## src/rtl/seq_divider.sv

```systemverilog
// Iterative unsigned restoring divider: one quotient bit per clock, START/BUSY/DONE handshake.
// Results and the divide-by-zero flag are held until the next accepted request.
module seq_divider #(
    parameter int WIDTH = 4
) (
    input  logic             CLK,
    input  logic             RST_N,
    input  logic             START,
    input  logic [WIDTH-1:0] A,
    input  logic [WIDTH-1:0] B,
    output logic [WIDTH-1:0] Q,
    output logic [WIDTH-1:0] R,
    output logic             BUSY,
    output logic             DONE,
    output logic             DZ
);

    localparam int CNT_W = $clog2(WIDTH) + 1;
    localparam logic [CNT_W-1:0] LAST_STEP = CNT_W'(WIDTH - 1);

    typedef enum logic [1:0] {
        IDLE = 2'd0,
        CALC = 2'd1,
        FIN  = 2'd2
    } state_t;

    state_t           state_q, state_d;
    logic [WIDTH-1:0] div_q,   div_d;
    logic [WIDTH-1:0] rem_q,   rem_d;
    logic [WIDTH-1:0] quo_q,   quo_d;
    logic [CNT_W-1:0] cnt_q,   cnt_d;
    logic [WIDTH-1:0] q_q,     q_d;
    logic [WIDTH-1:0] r_q,     r_d;
    logic             busy_q,  busy_d;
    logic             done_q,  done_d;
    logic             dz_q,    dz_d;

    logic [WIDTH:0]   rem_shift;
    logic [WIDTH:0]   trial;
    logic [WIDTH-1:0] rem_step;
    logic [WIDTH-1:0] quo_step;

    // quo_q starts as the dividend, so its MSB is the next dividend bit to shift in.
    // The shifted remainder needs WIDTH+1 bits since it can reach 2*B-1.
    always_comb begin
        rem_shift = {rem_q, quo_q[WIDTH-1]};
        trial     = rem_shift - {1'b0, div_q};
        if (trial[WIDTH]) begin
            rem_step = rem_shift[WIDTH-1:0];
        end else begin
            rem_step = trial[WIDTH-1:0];
        end
        quo_step = {quo_q[WIDTH-2:0], ~trial[WIDTH]};
    end

    always_comb begin
        state_d = state_q;
        div_d   = div_q;
        rem_d   = rem_q;
        quo_d   = quo_q;
        cnt_d   = cnt_q;
        q_d     = q_q;
        r_d     = r_q;
        busy_d  = busy_q;
        done_d  = 1'b0;
        dz_d    = dz_q;

        case (state_q)
            IDLE, FIN: begin
                if (START) begin
                    div_d = B;
                    rem_d = '0;
                    quo_d = A;
                    cnt_d = '0;
                    dz_d  = 1'b0;
                    if (B != '0) begin
                        state_d = CALC;
                        busy_d  = 1'b1;
                    end else begin
                        state_d = FIN;
                        busy_d  = 1'b0;
                        done_d  = 1'b1;
                        q_d     = {WIDTH{1'b1}};
                        r_d     = A;
                        dz_d    = 1'b1;
                    end
                end else begin
                    state_d = IDLE;
                    busy_d  = 1'b0;
                end
            end
            CALC: begin
                rem_d = rem_step;
                quo_d = quo_step;
                cnt_d = cnt_q + CNT_W'(1);
                // The last step publishes straight to Q/R so DONE and the result coincide.
                if (cnt_q == LAST_STEP) begin
                    state_d = FIN;
                    busy_d  = 1'b0;
                    done_d  = 1'b1;
                    q_d     = quo_step;
                    r_d     = rem_step;
                end
            end
            default: begin
                state_d = IDLE;
                busy_d  = 1'b0;
            end
        endcase
    end

    always_ff @(posedge CLK or negedge RST_N) begin
        if (!RST_N) begin
            state_q <= IDLE;
            div_q   <= '0;
            rem_q   <= '0;
            quo_q   <= '0;
            cnt_q   <= '0;
            q_q     <= '0;
            r_q     <= '0;
            busy_q  <= 1'b0;
            done_q  <= 1'b0;
            dz_q    <= 1'b0;
        end else begin
            state_q <= state_d;
            div_q   <= div_d;
            rem_q   <= rem_d;
            quo_q   <= quo_d;
            cnt_q   <= cnt_d;
            q_q     <= q_d;
            r_q     <= r_d;
            busy_q  <= busy_d;
            done_q  <= done_d;
            dz_q    <= dz_d;
        end
    end

    assign Q    = q_q;
    assign R    = r_q;
    assign BUSY = busy_q;
    assign DONE = done_q;
    assign DZ   = dz_q;

endmodule

```

## config.mk

```make
export PLATFORM = ihp-sg13g2
export DESIGN_NAME = seq_divider
export DESIGN_NICKNAME = d
export VERILOG_FILES = /design/src/rtl/seq_divider.sv
export SDC_FILE = /design/constraint.sdc
export NUM_CORES = 1
export LEC_CHECK = 0
export ABC_AREA = 1
export BUFFER_PORTS_ARGS = -buffer_cell sg13g2_buf_4
export CAP_MARGIN = 20
export CORE_ASPECT_RATIO = 1.1
export CORE_MARGIN = 20
export CORE_UTILIZATION = 29
export DETAILED_ROUTE_END_ITERATION = 7
export PLACE_DENSITY = 0.51
export SETUP_SLACK_MARGIN = 0.02
export SYNTH_ARGS = -nofsm -noshare
export SYNTH_HDL_FRONTEND = slang
export SYNTH_SLANG_ARGS = --single-unit
```

## constraint.sdc

```tcl
create_clock -name CLK -period 1.7 [get_ports CLK]
set_input_delay 0 -clock CLK [delete_from_list [all_inputs] [get_ports CLK]]
set_output_delay 0 -clock CLK [all_outputs]
set_load 0.01 [all_outputs]
```

======== After elaboration in Yosys (flattened, before gate mapping) ========
Cells that the tools add are included.
word-level totals
  register bits ........................... 28
  bits of input ports ..................... 11
  output and inout port bits .............. 11
  logic and storage cells ................. 53
cells by class
  $add $sub $neg .......................... 2
  equal/unequal tests ..................... 6
  mux-type cells .......................... 27
  bitwise operators ....................... 1
  reductions and logical operators ........ 7
operator list
  cell                   number
  $mux W4                9
  $pmux W4 S2            4
  $mux W1                6
  $mux W2                3
  $ne A2 B2 Y1 const B   3
  $pmux W3 S2            1
  $sub A5 B4 Y5          1
  $pmux W1 S2            2
  $pmux W2 S2            1
  $reduce_and A2 Y1      2
  $reduce_and A4 Y1      1
  $reduce_bool A4 Y1     1
  $add A3 B1 Y3 const B  1
  $eq A3 B2 Y1 const B   1
  $mux W3                1
  $eq A2 B1 Y1 const B   1
  $eq A2 B2 Y1 const B   1
  $logic_not A2 Y1       1
  $reduce_bool A2 Y1     1
  $reduce_or A2 Y1       1
  $not A1 Y1             1

======== Longest topological paths before layout ========
Gate-level depths: netlist of the first run.
  word-level depth ........................ 4
  depth in mapped cells ................... 14
  mapped depth without buffers ............ 14

======== Worst setup path before layout of the first run ========
Ideal clock, no wire load.
  kind .................................... register -> register
  from .................................... reg div_q[0]
  to ...................................... reg r_q[3] (netlist: R[3])
  library setup time ...................... 0.120 ns
  arrival ................................. 0.951 ns
  required time ........................... 1.580 ns
  setup slack ............................. 0.629 ns
  cell stages (with the launch flop) ...... 13
  buffers on the path ..................... 0
  period minus slack after synthesis ...... 1.071 ns
  cells stage by stage .................... dfrbpq_1 -> inv_4 -> nor2_2 -> o21ai_1 -> nand2_1 -> nand2_2 -> nand2_2 -> nand2_2 -> xnor2_1 -> nor2_2 -> nand2_1 -> nand3_1 -> nor2b_1
between the ends
  word-level cells in the longest chain between the ends .. 4
ends and longest elaborated chain
  element                 RTL line  RTL
  from (decl)             28        logic [WIDTH-1:0] div_q, div_d;
  from (signal assigned)  126       div_q <= div_d;
  $sub A5 B4 Y5           47        trial = rem_shift - {1'b0, div_q};
  $mux W4                 48        if (trial[WIDTH]) begin
  $mux W4                 97        if (cnt_q == LAST_STEP) begin
  $pmux W4 S2             68        case (state_q)
  to (signal assigned)    131       r_q <= r_d;
  to (decl)               33        logic [WIDTH-1:0] r_q, r_d;
Every way passes these cells. The select of a mux whose other input is x is not followed.
A chain may end at the register's enable or synchronous reset.

======== Final worst setup path of the first run ========
  from .................................... reg state_q[0]
  to ...................................... reg r_q[3] (netlist: R[3])
between the ends
  word-level cells in the longest chain between the ends .. 4
  elaborated cells between the ends (all ways) .. 10
  classes of those cells .................. eq/ne: 5; mux: 1; reduce/logical: 4
ends and longest elaborated chain
  element                                                              RTL line  RTL
  from (decl)                                                          27        state_t state_q, state_d;
  from (signal assigned)                                               125       state_q <= state_d;
  $eq A2 B2 Y1 or $logic_not A2 Y1 (tied branches)                     68
  $reduce_or A2 Y1                                                     68
  $ne A2 B2 Y1 (no source line) or $reduce_bool A2 Y1 (tied branches)  --
  $reduce_and A4 Y1 (no source line)                                   --
Parallel ways exist; a longest one is shown, timed or not.

==> metrics, run 1 <==
status finished clean; full die area 17100 um2; post-CTS sizing 0; Initial DRT Pass Iterations 4; clock tree from TritonCTS built; Detailed Place HPWL 3.42 mm; setup TNS 0 ns; sequential standard cell area 1320 um2; Synth top area share 0.554; Die X 127 um; Starting Density 0.307; initial antenna violation count 0; Ys Warns 1; drt wl/cell 22.8 um; routed wl Metal4 24 um; crit path buf inv count 1; Core ar. 7790 um2; largest net degree at the start of global routing 9; first-iteration detailed-routing DRC count 32; Max-cap violations 0; Netlist Area Pre-Place 2390 um2; # Post-CTS Setup Buffers 0; ranking of synthesized cells by area dfrbpq_1 (55%), o21ai_1 (6.8%), nand2_1 (5.8%); Die Y 135 um; period utilisation layout 0.792; first-pass GRT wire length 6.75 mm; fmax 742 MHz; setup ws final 0.353 ns; Critical-path top delay cell nor2b_1; Clk pin slew, worst setup/hold paths 0.05 ns; CP startpoint kind flip-flop; Worst Path Required 1.79 ns; Rows 24; syn nets 159; worst-margin pin slew 0.268 ns; Final Max Tran Viols 0; Comb power frac 0.386; Max Clock Skew 0.00213 ns; CTS Hold Bufs 6; peak per-stage delay on the critical path 0.25 ns; P per Cell Area 933 nW/um2; final hold viol count 0; Final Critical Period 1.35 ns; dpl ws 0.366 ns; Max FO, Critical Path 7; sw frac 0.310; maximum root-to-sink buffer count 2; routability cong. 0.488; WL Metal2 2.59 mm; filler instances 514; CTS sink count 27; Cell variety after synth 22; Clock power frac 0.088; multi-input logic area 933 um2; most area-hungry cell type in the Yosys netlist dfrbpq_1; Min-Delay Path Class in2reg; Port Buf Inserts 21; VDD IR max 6.07 mV; final setup fails 0; Critical Path End Type flip-flop; area grow syn2layout 21.3%; RSZ-0062 raised after global routing no; top routing layer in use Metal4; Pint 1.87 mW; number of max-fanout violations in the final report 0; leak pwr 318 nW; worst hold slack 0.0280 ns; critical path arrival 1.43 ns; share of power burned in registers 0.526; n_taps 0; vias in the first global route 1100; commonest cells after routing, fill and taps aside dfrbpq_1 (27), buf_4 (26), nand2_1 (19); NetSw 0.837 mW; number of buffers created by CTS 5; Metal3 WL 1.61 mm; CP Class reg2reg; clock latency at the later pin of the worst-skew pair 0.19 ns; total track usage 0.0369; Mapped Cells 148; vias after detailed routing 1027; crit-path cells nor2b_1, nand3_1, a21oi_2, inv_1, a21oi_1, nand3_1, nor2b_1; root buf cell buf_4; syn avg cell area 16.1 um2; fraction of layout cells with a size suffix above 1 0.205; post-synthesis sequential area ratio 0.554; final net count 197; H-tree level count 2; #FFs+latches synth 27; Detailed Route WL 4.22 mm; Top FF cell, synth dfrbpq_1; # IOs 22; Worst slew margin 0.893; grt ovf 0; family with the most delay on the worst path simple AND/OR/NAND/NOR gates; Avg Vias per Cell 5.55; Diodes inserted 0; post-route ant nets 0; most common cell after layout, fill and taps aside dfrbpq_1; DRC 0
## cell families after synthesis
group           after synthesis  synth area share
flops                        27             0.554
buf+inv                      22            0.0562
xor+xnor                      6            0.0364
compound gates               36             0.147
simple gates                 55             0.192
mux                           2            0.0152
## worst reg2reg max path: cells and delay by family, from the launching register on
family                 cells  stage delay, ns
AO/OA/AOI/OAI              2            0.26
buffers and inverters      1            0.12
flip-flops                 1            0.22
AND/OR/NAND/NOR            4            0.63
## registers in the layout (all words and copies together), names as in the netlist
name and cells:
div_q 4, DZ 1, DONE 1, cnt_q 3
quo_q 4, state_q 2, R 4, rem_q 4
Q 4
## per-layer routing
| metal | global-route usage | vias to the layer above |
|---|---|---|
| Metal4 | 0 | 0 |
| Metal3 | 0.0524 | 7 |
| Metal2 | 0.102 | 446 |
| Metal1 | - | 574 |
| Metal5 | 0 | - |
## synth_stat cells, drive strengths merged, types with 2 or more instances
master / instances
nand2b: 2
inv: 19
dfrbpq: 27
nand3: 8
o21ai: 18
xor2: 3
a21o: 4
buf: 3
mux2: 2
nor2: 18
xnor2: 3
a21oi: 12
nor2b: 3
a22oi: 2
nand2: 23
## per-stage QoR
stage	instance area [um2]	cells	power, mW	utilization
4_1_cts	2900	185	2.74	0.372
6_report	2900	185	2.70	0.372
3_5_place_dp	2720	173	2.48	0.349
2_1_floorplan	2390	148	2.11	-
5_1_grt	2900	185	2.88	0.372
3_3_place_gp	2720	173	2.47	0.349
## worst paths after layout
path / start / slack (ns) / cells past startpoint / endpoint
min in group asynchronous: RST_N / 0.37 / 2 / Q[2]
max in group asynchronous: RST_N / 1.04 / 3 / div_q[0]
max: state_q[0] / 0.35 / 7 / R[3]
min reg2reg: cnt_q[1] / 0.30 / 2 / cnt_q[1]
max reg2reg: state_q[0] / 0.35 / 7 / R[3]
min: A[0] / 0.03 / 3 / quo_q[0]
## power groups by stage
stage / Clock (mW) / Combinational [mW] / Sequential [mW]
final: 0.239 / 1.04 / 1.42
after global placement: 0 / 1.03 / 1.43
after CTS: 0.252 / 1.06 / 1.43
after detailed placement: 0 / 1.04 / 1.44
after global routing: 0.271 / 1.17 / 1.44
after floorplan: 0 / 0.679 / 1.43
## area by class of cell
type                    count  area share
clock inverters             1     0.00188
clock buffers               5      0.0250
inverters                  19      0.0382
repair buffers             34       0.157
multi-input cells          99       0.322
flip-flops and latches     27       0.456
(Power assumes the default switching activity.)
==> run 2, diff against run 1 <==
clock period = 1.4 ns   (was 1.7 ns; I/O delays follow)
==> run 2 against run 1 <==
Routed wire length is 1.7% lower; sequential share of layout area shrank 0.17 points; register-to-register slack got worse by 0.18 ns; first-iteration DRC count grew 19%; critical path depth increased by 6; hold slack worse by 0.0080 ns; clock-buffer cell count unchanged; power increased by 22%; sequential power is 22% higher; cell count grew 0.54%; global-route usage down 0.073 points; largest cell class unchanged; largest power group unchanged.
==> metrics, run 2 (synthesized netlist as in run 1, its figures left out) <==
FF-to-FF path depth 13; post-route ant nets 0; Final Max Tran Viols 0; CTS sink count 27; Port Buf Inserts 21; worst-margin pin slew 0.300 ns; Worst Path Required 1.47 ns; RSZ-0062 raised after global routing no; vias after detailed routing 1042; CP Class reg2reg; routing usage on Metal4 0; GRT Metal3 Usage 0.0522; root buf cell buf_4; total track usage 0.0361; filler instances 508; clock latency at the later pin of the worst-skew pair 0.19 ns; grt ovf 0; setup ws final 0.174 ns; Worst slew margin 0.880; fmax 815 MHz; clock tree from TritonCTS built; H-tree level count 2; final setup fails 0; routability cong. 0.493; initial antenna violation count 0; vias in the first global route 1119; first-iteration detailed-routing DRC count 38; period utilisation layout 0.876; Detailed Place HPWL 3.42 mm; placed insts 174; Final Critical Period 1.23 ns; CP startpoint kind flip-flop; hold depth 3; Detailed Route WL 4.15 mm; Rows 24; worst hold slack 0.0200 ns; largest net degree at the start of global routing 9; post-placement cell area 2730 um2; Max FO, Critical Path 3; GR peak layer Metal2; dpl ws 0.146 ns; Avg Vias per Cell 5.60; maximum root-to-sink buffer count 2; Clk pin slew, worst setup/hold paths 0.05 ns; n_taps 0; full die area 17100 um2; Core ar. 7790 um2; fraction of layout cells with a size suffix above 1 0.210; Min-Delay Path Class in2reg; Die Y 135 um; area grow syn2layout 21.7%; drt wl/cell 22.3 um; # IOs 22; VDD IR max 7.93 mV; Initial DRT Pass Iterations 4; commonest cells after routing, fill and taps aside dfrbpq_1 (27), buf_4 (26), nand2_1 (19); number of max-fanout violations in the final report 0; number of buffers created by CTS 5; # Post-CTS Setup Buffers 0; status finished clean; Critical Path End Type flip-flop; Die X 127 um; P per Cell Area 1130 nW/um2; critical path arrival 1.30 ns; DRC 0; Final Cell Area 2910 um2; most common cell after layout, fill and taps aside dfrbpq_1; setup TNS 0 ns; Starting Density 0.307; Max Clock Skew 0.00410 ns; final std cells w/o fill 186; Diodes inserted 0; final hold viol count 0; first-pass GRT wire length 6.80 mm; Max-cap violations 0; Metal2 Use GR 0.0986; leak pwr 319 nW; final net count 198
run 2: timing repair:
item                                    CTS  global route
gates resized for setup                   0             1
hold buffers                              5             1
endpoints found under the setup margin    0             1
hold endpoints to repair                  8             1
run 2: cell type report:
class,count,area [um2],area share
Clock buffer,5,72.6,0.0250
Clock inverter,1,5.44,0.00187
Inverter,19,111,0.0381
Multi-Input combinational cell,99,936,0.322
Sequential cell,27,1320,0.455
Timing Repair Buffer,35,461,0.158
run 2: final timing paths:
check,start,endpoint,slack (ns)
worst max-delay path,div_q[0],R[2],0.17
worst min-delay path,A[0],quo_q[0],0.02
worst max register to register,div_q[0],R[2],0.17
worst min register to register,cnt_q[1],cnt_q[1],0.30
max in group asynchronous,RST_N,DZ,0.73
min in group asynchronous,RST_N,R[0],0.37
run 2: worst max-delay path, cell delays in order (launching register included):
cell	delay (ns)
dfrbpq_1	0.22
inv_4	0.04
nor2_2	0.07
o21ai_1	0.10
nand2_1	0.06
nand2_2	0.06
nand2_2	0.05
nand2_2	0.06
xnor2_1	0.13
nor2_2	0.09
nand2_1	0.09
nand2_1	0.06
nor2_1	0.04
nor2_1	0.05
run 2: metal layers:
metal | up-vias | wire (um)
Metal5 | - | 0
Metal4 | 0 | 38
Metal3 | 4 | 1600
Metal2 | 459 | 2510
Metal1 | 579 | -
run 2: through the flow:
stage	total power, mW	util
6_report	3.28	0.373
5_1_grt	3.52	0.373
4_1_cts	3.32	0.371
3_5_place_dp	3.02	0.350
3_3_place_gp	3.00	0.350
2_1_floorplan	2.56	-
run 2: report_power, final:
part | total, mW | switching (mW) | internal [mW]
logic | 1.27 | 0.699 | 0.566
registers | 1.73 | 0.157 | 1.57
clock network | 0.287 | 0.152 | 0.134
total | 3.28 | 1.01 | 2.27
==> run 3, diff against run 2 <==
ABC_AREA = not set   (was 1)
GPL_TIMING_DRIVEN = 0   (was not set)
PLACE_DENSITY = 0.5   (was 0.51)
==> run 3 against run 2 <==
Clock-buffer cell count is the same; routed wire length up 22%; core utilization is 0.067 points lower; global-route usage rose by 0.42 points; design area increased by 8.0%; largest power group unchanged.
==> metrics, run 3 <==
Ys Warns 1; Detailed Route WL 5.06 mm; FF-to-FF End R[0]; Netlist Area Pre-Place 2560 um2; Max-cap violations 0; worst-margin pin slew 0.293 ns; most common cell after layout, fill and taps aside buf_4; routed wl Metal4 107 um; VDD IR max 7.02 mV; final net count 209; P per Cell Area 1120 nW/um2; Final Critical Period 1.30 ns; area grow syn2layout 22.6%; Core Util, Final 0.372; Worst R2R Setup Slack 0.1 ns; first-iteration detailed-routing DRC count 56; Post-synth top cells dfrbpq_1 (27), o21ai_1 (20), nand2_1 (16); most area-hungry cell type in the Yosys netlist dfrbpq_1; family with the most delay on the worst path simple AND/OR/NAND/NOR gates; total track usage 0.0403; commonest cells after routing, fill and taps aside buf_4 (28), dfrbpq_1 (22), o21ai_1 (20); Port Buf Inserts 21; Die Y 139 um; crit-path cells nor2b_1, o21ai_1, a221oi_1, buf_2, mux2_2, or4_1, nand4_1; Rows 25; fmax 769 MHz; # IOs 22; Detailed Place HPWL 3.98 mm; syn avg cell area 16.9 um2; Top FF cell, synth dfrbpq_1; CTS sink count 27; period utilisation layout 0.929; filler instances 552; full die area 18000 um2; RSZ-0062 raised after global routing yes; largest net degree at the start of global routing 9; drt wl/cell 25.7 um; critical path arrival 1.38 ns; dpl ws -0.0933 ns; Initial DRT Pass Iterations 4; Max Clock Skew 0.00641 ns; ranking of synthesized cells by area dfrbpq_1 (52%), o21ai_1 (7.1%), mux2_1 (5.0%); post-synthesis sequential area ratio 0.516; WL Metal2 3.05 mm; grt ovf 0; final setup fails 0; hold depth 3; Worst slew margin 0.883; Core ar. 8440 um2; status finished clean; n_taps 0; CP Class reg2reg; Cell variety after synth 30; first-pass GRT wire length 8.06 mm; Max FO, Critical Path 4; Metal3 WL 1.90 mm; Starting Density 0.304; Critical Path End Type flip-flop; vias after detailed routing 1194; beginning of the worst hold path A[0]; Min-Delay Path Class in2reg; Final Max Tran Viols 0; maximum root-to-sink buffer count 2; Worst Path Required 1.47 ns; initial antenna violation count 0; post-route ant nets 0; vias in the first global route 1255; Hold Path End quo_q[0]; Die X 130 um; H-tree level count 2; Diodes inserted 0; syn nets 163; peak per-stage delay on the critical path 0.22 ns; clock latency at the later pin of the worst-skew pair 0.20 ns; number of buffers created by CTS 5; Clk pin slew, worst setup/hold paths 0.05 ns; root buf cell buf_4; final hold viol count 0; Avg Vias per Cell 6.06; CP startpoint kind flip-flop; routability cong. 0.470; clock tree from TritonCTS built; setup ws final 0.0991 ns; DRC 0; crit path buf inv count 1; Mapped Cells 152; count leader, synth dfrbpq_1; fraction of layout cells with a size suffix above 1 0.208; Synth top area share 0.516; FF-to-FF path depth 7; number of max-fanout violations in the final report 0; leak pwr 346 nW; Critical-path top delay cell dfrbpq_1; #FFs+latches synth 27; worst r2r src div_q[1]
## run 3: final cells by class
cell class / count / area, um2 / share of cell area
Clock buffer: 5 / 72.6 / 0.0231
Multi-Input combinational cell: 111 / 1130 / 0.359
Clock inverter: 1 / 5.44 / 0.00173
Buffer: 4 / 38.1 / 0.0121
Timing Repair Buffer: 40 / 515 / 0.164
Sequential cell: 27 / 1330 / 0.424
Inverter: 9 / 50.8 / 0.0162
## run 3: timing repair
action | in CTS | in global routing
pin swaps | 1 | 3
endpoints found under the setup margin | 7 | 7
setup buffers | 2 | 3
gates resized for setup | 3 | 8
hold buffers | 5 | 0
endpoints found under the hold margin | 5 | 0
## run 3: power by group
| group | internal (mW) | switching, mW | total [mW] |
|---|---|---|---|
| Clock | 0.134 | 0.165 | 0.300 |
| Combinational | 0.746 | 0.695 | 1.44 |
| Sequential | 1.57 | 0.202 | 1.77 |
| Total | 2.45 | 1.06 | 3.52 |
## run 3: metal layers
layer   track usage  share of wire  vias up
Metal5            0              0        -
Metal4            0          0.021        0
Metal3       0.0557           0.38       19
Metal2        0.114           0.60      540
Metal1            -              -      635
## run 3: worst max path at each step
stage	startpoint	endpoint	slack, ns	cells past startpoint
finish	div_q[1]	R[0]	0.1	7
CTS	div_q[3]	R[0]	0.02	9
detailed placement	div_q[3]	R[0]	-0.09	8
global placement	div_q[0]	R[0]	0.08	6
floorplan	div_q[0]	R[0]	0.21	6
global route	div_q[1]	R[0]	0.008	7
## run 3: kinds of logic after synthesis
logic type / Yosys count / synth area share
buffers and inverters: 14 / 0.0439
AOI/OAI and AO/OA: 39 / 0.148
xor gates and xnor gates: 8 / 0.0453
DFF: 27 / 0.516
and+or+nand+nor: 56 / 0.190
muxes: 8 / 0.0573
## run 3: worst reg2reg max path: stages, from the launching register on
cell and delay, ns:
dfrbpq_1 0.22, nor2b_1 0.11, o21ai_1 0.11, a221oi_1 0.17, buf_2 0.13, mux2_2 0.20
or4_1 0.19, nand4_1 0.05
## run 3: through the flow
| stage | std cells | setup TNS, ns | cell area (um2) | total power [mW] | hold WS (ns) |
|---|---|---|---|---|---|
| after floorplan | 152 | 0 | 2560 | 2.66 | 0.0793 |
| after global placement | 173 | 0 | 2870 | 3.09 | 0.165 |
| after detailed placement | 182 | -0.383 | 2930 | 3.17 | 0.169 |
| after CTS | 195 | 0 | 3120 | 3.51 | 0.0240 |
| after global routing | 197 | 0 | 3140 | 3.73 | 0.0284 |
| final | 197 | 0 | 3140 | 3.52 | 0.0282 |
